### src/rtl/seg7_scan_driver.sv
// seg7_scan_driver: time-multiplexes four 5-bit character codes onto a
// 4-digit common-anode 7-segment display. Features:
//   - a dark window at the start of every digit slot to hide ghosting;
//   - shadow registers that latch only at the frame boundary;
//   - per-digit blinking.
// All outputs are registered, so each one reflects the previous cycle's
// counter and shadow state.
module seg7_scan_driver #(
  parameter int REFRESH_DIV  = 100_000,
  parameter int BLANK_CYCLES = 1_000,
  parameter int BLINK_DIV    = 50_000_000
) (
  input  logic        clk,
  input  logic        reset,
  input  logic        en,
  input  logic [19:0] seg_data,
  input  logic [3:0]  dp_data,
  input  logic [3:0]  blink_mask,
  output logic [3:0]  an,
  output logic [6:0]  seg,
  output logic        dp,
  output logic        frame_start
);

  localparam int SW = $clog2(REFRESH_DIV);
  localparam int BW = (BLINK_DIV > 1) ? $clog2(BLINK_DIV) : 1;
  localparam logic [SW-1:0] SLOT_LAST  = SW'(REFRESH_DIV - 1);
  localparam logic [SW-1:0] BLANK_LIM  = SW'(BLANK_CYCLES);
  localparam logic [BW-1:0] BLINK_LAST = BW'(BLINK_DIV - 1);

  // Character decode, active-high {g,f,e,d,c,b,a}; unknown codes are blank.
  function automatic logic [6:0] decode(input logic [4:0] code);
    logic [6:0] p;
    case (code)
      5'd0:    p = 7'h3F;
      5'd1:    p = 7'h06;
      5'd2:    p = 7'h5B;
      5'd3:    p = 7'h4F;
      5'd4:    p = 7'h66;
      5'd5:    p = 7'h6D;
      5'd6:    p = 7'h7D;
      5'd7:    p = 7'h07;
      5'd8:    p = 7'h7F;
      5'd9:    p = 7'h6F;
      5'd10:   p = 7'h40;
      5'd15:   p = 7'h3E;
      5'd16:   p = 7'h73;
      5'd17:   p = 7'h5C;
      5'd19:   p = 7'h5E;
      5'd20:   p = 7'h54;
      default: p = 7'h00;
    endcase
    return p;
  endfunction

  logic [SW-1:0]  slot_cnt_q, slot_cnt_d;
  logic [1:0]     digit_idx_q, digit_idx_d;
  logic [BW-1:0]  blink_cnt_q, blink_cnt_d;
  logic           blink_phase_q, blink_phase_d;
  logic [3:0][4:0] sh_char_q;
  logic [3:0]     sh_dp_q, sh_blink_q;
  logic [3:0]     an_q, an_d;
  logic [6:0]     seg_q, seg_d;
  logic           dp_q, dp_d;
  logic           frame_start_q;
  logic           slot_wrap, blink_wrap, frame_load, blank_win;

  // Next-state for the slot, digit and blink counters plus the frame-boundary strobe.
  always_comb begin
    slot_wrap     = (slot_cnt_q == SLOT_LAST);
    slot_cnt_d    = slot_wrap ? '0 : slot_cnt_q + SW'(1);
    digit_idx_d   = slot_wrap ? digit_idx_q + 2'd1 : digit_idx_q;
    blink_wrap    = (blink_cnt_q == BLINK_LAST);
    blink_cnt_d   = blink_wrap ? '0 : blink_cnt_q + BW'(1);
    blink_phase_d = blink_phase_q ^ blink_wrap;
    frame_load    = slot_wrap && (digit_idx_q == 2'd3);
  end

  // Output selection from the current counters and shadow contents.
  always_comb begin
    blank_win = (slot_cnt_q < BLANK_LIM);
    an_d      = 4'b1111;
    seg_d     = 7'h7F;
    dp_d      = 1'b1;
    if (en && !blank_win) begin
      an_d = ~(4'b0001 << digit_idx_q);
      if (!(sh_blink_q[digit_idx_q] && blink_phase_q)) begin
        seg_d = ~decode(sh_char_q[digit_idx_q]);
        dp_d  = ~sh_dp_q[digit_idx_q];
      end
    end
  end

  // Counters, shadow latch and output registers; reset returns everything to a blank display.
  always_ff @(posedge clk) begin
    if (reset) begin
      slot_cnt_q    <= '0;
      digit_idx_q   <= 2'd0;
      blink_cnt_q   <= '0;
      blink_phase_q <= 1'b0;
      sh_char_q     <= '1;
      sh_dp_q       <= 4'b0000;
      sh_blink_q    <= 4'b0000;
      an_q          <= 4'b1111;
      seg_q         <= 7'h7F;
      dp_q          <= 1'b1;
      frame_start_q <= 1'b0;
    end else begin
      slot_cnt_q    <= slot_cnt_d;
      digit_idx_q   <= digit_idx_d;
      blink_cnt_q   <= blink_cnt_d;
      blink_phase_q <= blink_phase_d;
      if (frame_load) begin
        sh_char_q  <= seg_data;
        sh_dp_q    <= dp_data;
        sh_blink_q <= blink_mask;
      end
      an_q          <= an_d;
      seg_q         <= seg_d;
      dp_q          <= dp_d;
      frame_start_q <= frame_load;
    end
  end

  assign an          = an_q;
  assign seg         = seg_q;
  assign dp          = dp_q;
  assign frame_start = frame_start_q;

endmodule

### config.mk
export PLATFORM = ihp-sg13g2
export DESIGN_NAME = seg7_scan_driver
export DESIGN_NICKNAME = d
export VERILOG_FILES = /design/src/rtl/seg7_scan_driver.sv
export SDC_FILE = /design/constraint.sdc
export NUM_CORES = 1
export LEC_CHECK = 0
export BUFFER_PORTS_ARGS = -buffer_cell sg13g2_buf_2
export CAP_MARGIN = 20
export CORE_ASPECT_RATIO = 0.5
export CORE_MARGIN = 24
export CORE_UTILIZATION = 55
export DETAILED_ROUTE_END_ITERATION = 7
export GPL_TIMING_DRIVEN = 1
export HOLD_SLACK_MARGIN = 0.05
export PLACE_DENSITY_LB_ADDON = 0.05
export SETUP_SLACK_MARGIN = 0.5
export SLEW_MARGIN = 10
export SYNTH_ARGS = -nofsm -noshare
export SYNTH_HDL_FRONTEND = slang
export SYNTH_SLANG_ARGS = --single-unit
### constraint.sdc
create_clock -name clk -period 1.5 [get_ports clk]
set_input_delay 0.225 -clock clk [delete_from_list [all_inputs] [get_ports clk]]
set_output_delay 0.225 -clock clk [all_outputs]
set_load 0.01 [all_outputs]
-- After elaboration in Yosys (flattened, before gate mapping)
Memories as Yosys holds them, arrays and structs flattened.
Cells that the tools add are included.
- flip-flop bits (word level): 87
- memory bits (read-only): 224
- bits of input ports: 31
- word-level logic and storage cells: 45
- memories: 1
- add/subtract/negate cells: 3
- magnitude comparators: 2
- equal/unequal tests: 3
- shift-type cells: 1
- multiplexer cells: 8
- bitwise operators: 5
- reductions and logical operators: 8
- memories (memory ; words ; width ; rd ports ; clocked after Yosys merged registers in ; wr ports ; RTL line ; source):
    (name not given) ; 32 ; 7 ; 1 ; 0 ; 0 ; 34 ; case (code)
- operator list (cell ; count):
    adder 26 x 1 -> 26 bit (second input constant) ; 1
    equality test 26 bit (second input constant) ; 1
    adder 17 x 1 -> 17 bit (second input constant) ; 1
    equality test 17 bit (second input constant) ; 1
    less-than comparator 17 x 10 -> 1 bit (second input constant) ; 1
    2-to-1 mux 7 bit ; 2
    binary-select mux 5 bit (select 2 bit) ; 1
    NOT 7 bit ; 1
    OR reduction 2 bit ; 3
    2-to-1 mux 5 bit ; 1
    binary-select mux 1 bit (select 2 bit) ; 2
    NOT 4 bit ; 1
    << shifter 1 x 2 -> 4 bit (first input constant) ; 1
    logical AND 1 bit ; 3
    less-than comparator 2 x 3 -> 1 bit (second input constant) ; 1
    OR reduction 3 bit ; 1
    adder 2 x 1 -> 2 bit (second input constant) ; 1
    equality test 2 bit (second input constant) ; 1
    2-to-1 mux 1 bit ; 2
    NOT 1 bit ; 2
    logical NOT 1 bit ; 1
    XOR 1 bit ; 1

-- Depth between registers and ports, before layout
Gate-level depths: netlist (run 1).
- word-level depth: 6
- mapped depth: 8
- gate-level depth less buffers: 5

-- Worst setup path before layout (run 1)
Ideal clock, no wire load.
- kind: reg-to-reg
- start: register slot_cnt_q[11]
- end: register sh_blink_q[0]
- setup time: 117 ps
- data arrival time: 1064 ps
- data required time: 1383 ps
- slack: 319 ps
- cell stages (with the launch flop): 7
- buffers on the path: 1
- clock period less this slack: 1181 ps
- cells stage by stage: dfrbpq_1 -> nor4_2 -> nand4_1 -> nor4_2 -> buf_8 -> and2_1 -> a21o_1
- word-level cells in the longest chain between the ends: 2
- RTL lines (what ; RTL line ; source):
    start: declaration ; 56 ; logic [SW-1:0] slot_cnt_q, slot_cnt_d;
    start signal: assignment ; 109 ; slot_cnt_q <= slot_cnt_d;
    equality test 17 bit ; 70 ; slot_wrap = (slot_cnt_q == SLOT_LAST);
    logical AND 1 bit ; 76 ; frame_load = slot_wrap && (digit_idx_q == 2'd3);
    end signal: assignment ; 116 ; sh_blink_q <= blink_mask;
    end: declaration ; 61 ; logic [3:0] sh_dp_q, sh_blink_q;
No other way between the ends.
A chain may end at the register's enable or synchronous reset.

-- Final worst setup path (run 1)
- start: register digit_idx_q[0]
- end: register seg_q[4] (netlist: seg[4])
- word-level cells in the longest chain between the ends: 6
- RTL lines (what ; RTL line ; source):
    start: declaration ; 57 ; logic [1:0] digit_idx_q, digit_idx_d;
    start signal: assignment ; 110 ; digit_idx_q <= digit_idx_d;
    binary-select mux 5 bit (select 2 bit) ; 88 ; seg_d = ~decode(sh_char_q[digit_idx_q]);
    2-to-1 mux 5 bit (not written as such) ; 88 ;
    memory read (32 x 7 bit) ; - ;
    2-to-1 mux 7 bit ; 87 ; if (!(sh_blink_q[digit_idx_q] && blink_phase_q)) begin
    2-to-1 mux 7 bit ; 85 ; if (en && !blank_win) begin
    NOT 7 bit ; 88 ;
    end signal: assignment ; 119 ; seg_q <= seg_d;
    end: declaration ; 63 ; logic [6:0] seg_q, seg_d;
Parallel ways exist; a longest one is shown, timed or not. The select of a mux whose other input is x is not followed.

==> results.md, run 1 <==
- Status: finished, violations left
- Failing checks: max-fanout violations
- Total Power: approximately 0.0055 W
- CP endpoint kind: register
- Post-layout min period: roughly 1.2 ns
- RSZ-0062 raised after global routing: yes
- Global-route wire length before repair: 21.4 mm
- Setup crit start kind: register
- Req. time, crit path: between 1.5 and 2 ns
- DRT Pass-1 Iters: 4
- Die span in x: ~220 um
- Synthesized area: 0.00810 sq mm
- WL per Instance: around 21 um
- Die height: 134 um
- Clock sinks: between 80 and 90
- Detailed Route WL: ~14 mm
- I/O Pins: 44
- Crit path largest cell delay: 0.31 ns
- Static leakage power: between 200 and 300 nW
- Hold Startpoint: seg_data[8]
- Slowest stage cell, crit path: mux4_1
- Post-synthesis sequential area ratio: 52.6%
- Peak VDD IR: approximately 8300 uV
- CTS Buf Count: 17
- # diodes: 0
- Final net count: 689
- All-layer global routing usage: ~6.4%
- Worst skew pair latency: about 0.3 ns
- Pin count of the biggest net entering global routing: 17
- H-tree depth: 4
- DR vias: 3395
- DIE AREA: between 0.02 and 0.03 sq mm
- Drc violations: 0
- Via density: 5.11
- Top-count cell post-synth: dfrbpq_1
- Tap Cells: 0
- Synth area leaders: dfrbpq_1 (53%), xor2_1 (5.2%), nor2_1 (3.5%)
- ANT nets after route: 0
- Sw frac: between 10% and 20%
- Syn avg cell area: around 19 sq um
- Top post-synthesis cells by count: dfrbpq_1 (87), inv_1 (48), nor2_1 (39), nand2_1 (29), xor2_1 (29)
- Dominant synthesized flop cell: dfrbpq_1
- Launching point of the worst reg2reg path: digit_idx_q[0]
- CTS clock-pin slew for the worst setup and hold paths: ~0.030 ns
- Critical-path maximum fanout: 6
- Clock power frac: a little over two fifths
- Critical Path Start: digit_idx_q[0]
- Internal power: 0.00471 W
- Sw power: slightly above 0.0008 W
- Setup clock skew after layout: around 0.0083 ns
- Core Region: between 0.01 and 0.015 sq mm
- Flop pwr share: a little over half
- Cell taking the most area after synthesis: dfrbpq_1
- Initial antenna violation count: 0
- Crit path cell chain: mux4_1 > buf_2 > or2_2 > nand3_1 > a22oi_1 > nand2b_1
- Worst slew margin: between 90% and 100%
- Area share of the largest cell type after synthesis: approximately 53%
- Placer Congestion: 0.467
- Final setup violation count: 0
- Input/output buffers: 43
- MaxCap Viol Count: 0
- Buffers & Inverters on Critical Path: 1
- Root buffer cell: buf_8
- Worst setup margin: about 0.27 ns
- CP Class: reg -> reg
- Final core utilization: 75.4%
- PwrDens: 515 mW/mm^2
- CTS Buffer Depth: 2
- Worst-margin pin slew: between 0.15 and 0.2 ns
- Iter 0 DRT Violations: 161
- Layout area overhead: 32.7%
- Max-fanout violation count: 1
- Placement row count: 22
- CTS tree: built
- Share of cells above drive strength 1: 32.6%
- Register bit total from synthesis: 87
- Total global routing overflow: 0
- Unique masters post-synth: 33
- Final TNS setup: 0 ns
- CTS Hold Bufs: 0
- Initial Util: between 50% and 60%
- Pre-CTS setup slack: between 0.05 and 0.06 ns
- Vias in the first global route: approximately 3500
- Mapped Cells: approximately 440
- CP arrival: between 1 and 1.5 ns
- Combinational power share: 2.5%
- Largest delay contributor family on the critical path: simple AND/OR/NAND/NOR gates
- Hpwl dp: 9.25 mm
- Final max-slew violation count: 0
- Max Fclk: just over 0.8 GHz
- Final hold viol count: 0
- Tcrit/Tclk final: 82.3%
- Hold Path Class: in -> reg
- Ys Warns: 1
==> flip-flops by register name (all words and copies together) (netlist names) <==
register,cells
blink_phase_q,1
sh_dp_q,4
slot_cnt_q,17
blink_cnt_q,26
an,4
sh_char_q,20
frame_start,1
digit_idx_q,2
seg,7
dp,1
sh_blink_q,4
==> repair_timing <==
| action | 4_1_cts | 5_1_grt |
|---|---|---|
| pin swaps | 43 | 22 |
| endpoints found under the setup margin | 83 | 85 |
| resized for setup | 81 | 28 |
| setup buffers | 54 | 13 |
==> placed cells by master, fill, tap and decap left out, types with 3 or more instances in the layout <==
cell	netlist	routed
xnor2_1	15	15
nor2_2	21	45
inv_1	48	55
nand2b_1	5	4
nand4_1	18	18
buf_2	7	76
mux4_1	7	7
nand2_1	29	19
buf_8	11	18
dfrbpq_2	0	26
nor2b_1	5	4
nor3_1	7	3
a21oi_2	1	3
buf_16	2	16
o21ai_1	8	8
nor4_2	5	5
a21o_1	11	11
xor2_1	29	29
a22oi_1	23	23
nor3_2	3	7
nand3_1	14	14
and2_1	15	13
nand2_2	0	10
buf_1	5	48
nor2_1	39	15
and4_1	4	4
dfrbpq_1	87	61
tiehi	1	87
a21oi_1	6	4
==> worst reg2reg max path, delay by kind of cell, from the launching register on <==
family / cells / stage delay, ns
flops: 1 / 0.25
compound gates: 1 / 0.09
buf+inv: 1 / 0.11
mux: 1 / 0.31
simple gates: 3 / 0.36
==> layout make-up <==
cell class / count / area, sq um
Sequential cell: 87 / 4310
Fill cell: 605 / 3500
Multi-Input combinational cell: 274 / 3270
Timing Repair Buffer: 143 / 1470
Clock buffer: 17 / 749
Tie cell: 87 / 631
Inverter: 48 / 269
Clock inverter: 9 / 49.0
==> power by group through the flow <==
stage / Combinational [W] / Clock [W] / Sequential [W]
5_1_grt: 0.000155 / 0.00250 / 0.00304
4_1_cts: 0.000133 / 0.00240 / 0.00304
3_3_place_gp: 0.000101 / 0 / 0.00307
2_1_floorplan: 0.0000913 / 0 / 0.00306
3_5_place_dp: 0.000102 / 0 / 0.00307
6_report: 0.000139 / 0.00236 / 0.00304
==> metal layers <==
layer	global-route usage, %	wire, um	up-vias
Metal1	-	-	1885
Metal2	17.3	8170	1459
Metal3	9.30	5280	51
Metal4	0	221	0
Metal5	0	0	-
==> per-stage QoR <==
| step | std cells | hold slack [ns] | instance area [sq um] |
|---|---|---|---|
| 5_1_grt | 665 | 0.0712 | 10700 |
| 3_5_place_dp | 572 | 0.280 | 8960 |
| 3_3_place_gp | 572 | 0.275 | 8960 |
| 4_1_cts | 652 | 0.0743 | 10500 |
| 6_report | 665 | 0.0963 | 10700 |
| 2_1_floorplan | 523 | 0.261 | 8940 |
==> worst paths after layout <==
| kind | slack [ns] | cells past startpoint | to |
|---|---|---|---|
| setup reg to reg | 0.27 | 6 | seg[4] |
| setup / recovery | 0.27 | 6 | seg[4] |
| hold / removal | 0.1 | 3 | sh_char_q[8] |
| hold reg to reg | 0.30 | 2 | sh_char_q[19] |
==> cell families after synthesis <==
kind of cell | Yosys count | share of synthesized area [%]
compound gates | 50 | 6.73
xor+xnor | 44 | 7.88
buf+inv | 75 | 9.14
flops | 87 | 52.6
mux | 7 | 3.29
other cells | 1 | 0.0896
simple gates | 173 | 20.2
(Power assumes the default switching activity.)
==> inputs of run 2 (changes only) <==
CORE_UTILIZATION = 53   (was 55)
clock period = 0.99 ns   (was 1.5 ns; I/O delays follow)
==> results.md, run 2 (synthesis gave the netlist of run 1 again) <==
- Worst setup margin: -0.266 ns (-0.531 ns)
- H-tree depth: 4 (unchanged)
- Total Power: 0.00852 W (+54%)
- Initial Util: 55.8% (-1.1 points)
- CP Class: reg -> reg
- CTS Buffer Depth: 2 (unchanged)
- Largest delay contributor family on the critical path: compound AO/OA/AOI/OAI gates
- CTS Hold Bufs: 8 (+8)
- All-layer global routing usage: 6.68% (+0.27 points)
- Placed Area: 0.00992 sq mm (+11%)
- Share of cells above drive strength 1: 26.1% (-6.6 points)
- Worst-margin pin slew: 0.196 ns (+0.0182 ns)
- Final net count: 778 (+13%)
- Placement row count: 22 (unchanged)
- CTS clock-pin slew for the worst setup and hold paths: 0.03 ns (about the same)
- Setup clock skew after layout: 0.00621 ns (-0.00213 ns)
- CTS tree: built
- Largest regs: blink_cnt_q (26), sh_char_q (20), slot_cnt_q (17)
- Buffers & Inverters on Critical Path: 3 (+2)
- CP arrival: 1.43 ns (about the same)
- # diodes: 0 (unchanged)
- Peak VDD IR: 16200 uV (+95%)
- Worst slew margin: 92.2% (-0.73 points)
- Initial antenna violation count: 0 (unchanged)
- Placer Congestion: 0.457 (-2.2%)
- Global-route wire length before repair: 23.0 mm (+7.2%)
- RSZ-0062 raised after global routing: yes
- Max reg flops: 26 (unchanged)
- Post-layout min period: 1.26 ns (+0.0213 ns)
- DR vias: 3772 (+11%)
- Leading cell types in the layout, fill and taps excluded: buf_1 (127), tiehi (87), dfrbpq_1 (81)
- Worst skew pair latency: 0.30 ns (about the same)
- ANT nets after route: 0 (unchanged)
- Clock sinks: 87 (unchanged)
- WL per Instance: 19.5 um (-5.2%)
- Crit-path most repeated cell: buf_8
- I/O Pins: 44 (unchanged)
- Max Fclk: 0.796 GHz (-1.7%)
- Req. time, crit path: 1.16 ns (-0.52 ns)
- Layout area overhead: 42.8%
- Die span in x: 223 um (+1.5%)
- Setup crit start kind: register
- Core Region: 0.0145 sq mm (+2.0%)
- Most common cell after layout, fill and taps aside: buf_1
- Critical-path maximum fanout: 5 (-1)
- Crit path cell chain: buf_8 > mux4_1 > buf_2 > buf_8 > nor2_2 > a21oi_1 > a221oi_1 > o21ai_1
- DRT Pass-1 Iters: 4 (unchanged)
- Die height: 135 um (+1.2%)
- Final max-slew violation count: 0 (unchanged)
- Detailed Route WL: 14.8 mm (+8.4%)
- Post-route cell area: 0.0116 sq mm (+7.7%)
- Via density: 4.96 (-2.8%)
- Total global routing overflow: 0 (unchanged)
- Pin count of the biggest net entering global routing: 17 (unchanged)
- Iter 0 DRT Violations: 162 (+0.62%)
- Final hold viol count: 0 (unchanged)
- Static leakage power: 280 nW (-6.2%)
- Vias in the first global route: 3807 (+8.5%)
- Hpwl dp: 10.5 mm (+13%)
- Crit path largest cell delay: 0.27 ns (-0.04 ns)
- Input/output buffers: 43 (unchanged)
- Root buffer cell: buf_8
- Final TNS setup: -16.62 ns (-16.62 ns)
- Drc violations: 0 (unchanged)
- Final setup violation count: 83 (+83)
- Tcrit/Tclk final: 127% (+45 points)
- Hold Path Class: in -> reg
- Status: finished, violations left
- Worst hold slack: 0.0314 ns (-0.0649 ns)
- CP endpoint kind: register
- Max-fanout violation count: 1 (unchanged)
- Largest register by flop count: blink_cnt_q
- CTS Buf Count: 17 (unchanged)
- Slowest stage cell, crit path: mux4_1
- Tap Cells: 0 (unchanged)
- Flop2flop setup slack: -0.27 ns (-0.53 ns)
- DIE AREA: 0.0302 sq mm (+2.7%)
- MaxCap Viol Count: 0 (unchanged)
- PwrDens: 736 mW/mm^2 (+43%)
- Failing checks: max-fanout violations, negative setup slack
[run 2: worst min-delay path: stages]
cell and delay [ns]:
buf_2 0.06, inv_1 0.03, a22oi_1 0.05
[run 2: final timing paths]
check,cells past startpoint,endpoint,start
setup / recovery,8,seg[3],digit_idx_q[0]
setup reg to reg,8,seg[3],digit_idx_q[0]
hold reg to reg,2,sh_char_q[14],sh_char_q[14]
hold / removal,3,sh_char_q[13],seg_data[13]
[run 2: final cells by class]
class | count | area [sq um]
clock inverter | 9 | 49.0
inverter | 48 | 269
tie | 87 | 631
fill | 561 | 2960
sequential | 87 | 4270
clock buffer | 23 | 793
timing repair buffer | 232 | 2310
multi-input combinational | 274 | 3250
[run 2: per-layer routing]
layer | wire length (um) | vias up | global-route usage [%]
Metal5 | 0 | - | 0
Metal3 | 5690 | 81 | 9.89
Metal2 | 8680 | 1623 | 17.7
Metal1 | - | 2068 | -
Metal4 | 456 | 0 | 0.0750
[run 2: power breakdown]
group	switching (W)	total [W]	internal, W
combinational	0.000128	0.000251	0.000123
sequential	0.00000614	0.00460	0.00460
clock	0.00116	0.00367	0.00251
[run 2: metrics by stage]
stage	setup slack (ns)	utilization, %	instances
CTS	-0.232	77.6	743
finish	-0.266	79.6	760
global placement	-0.247	68.3	675
detailed placement	-0.263	68.3	675
floorplan	-0.168	-	523
global route	-0.314	79.6	760
[run 2: timing repair]
action                     CTS  global route
setup endpoints to repair  100           100
setup buffers               28            17
pin swaps                   42            37
hold endpoints to repair    20            12
gates resized for setup     33            30
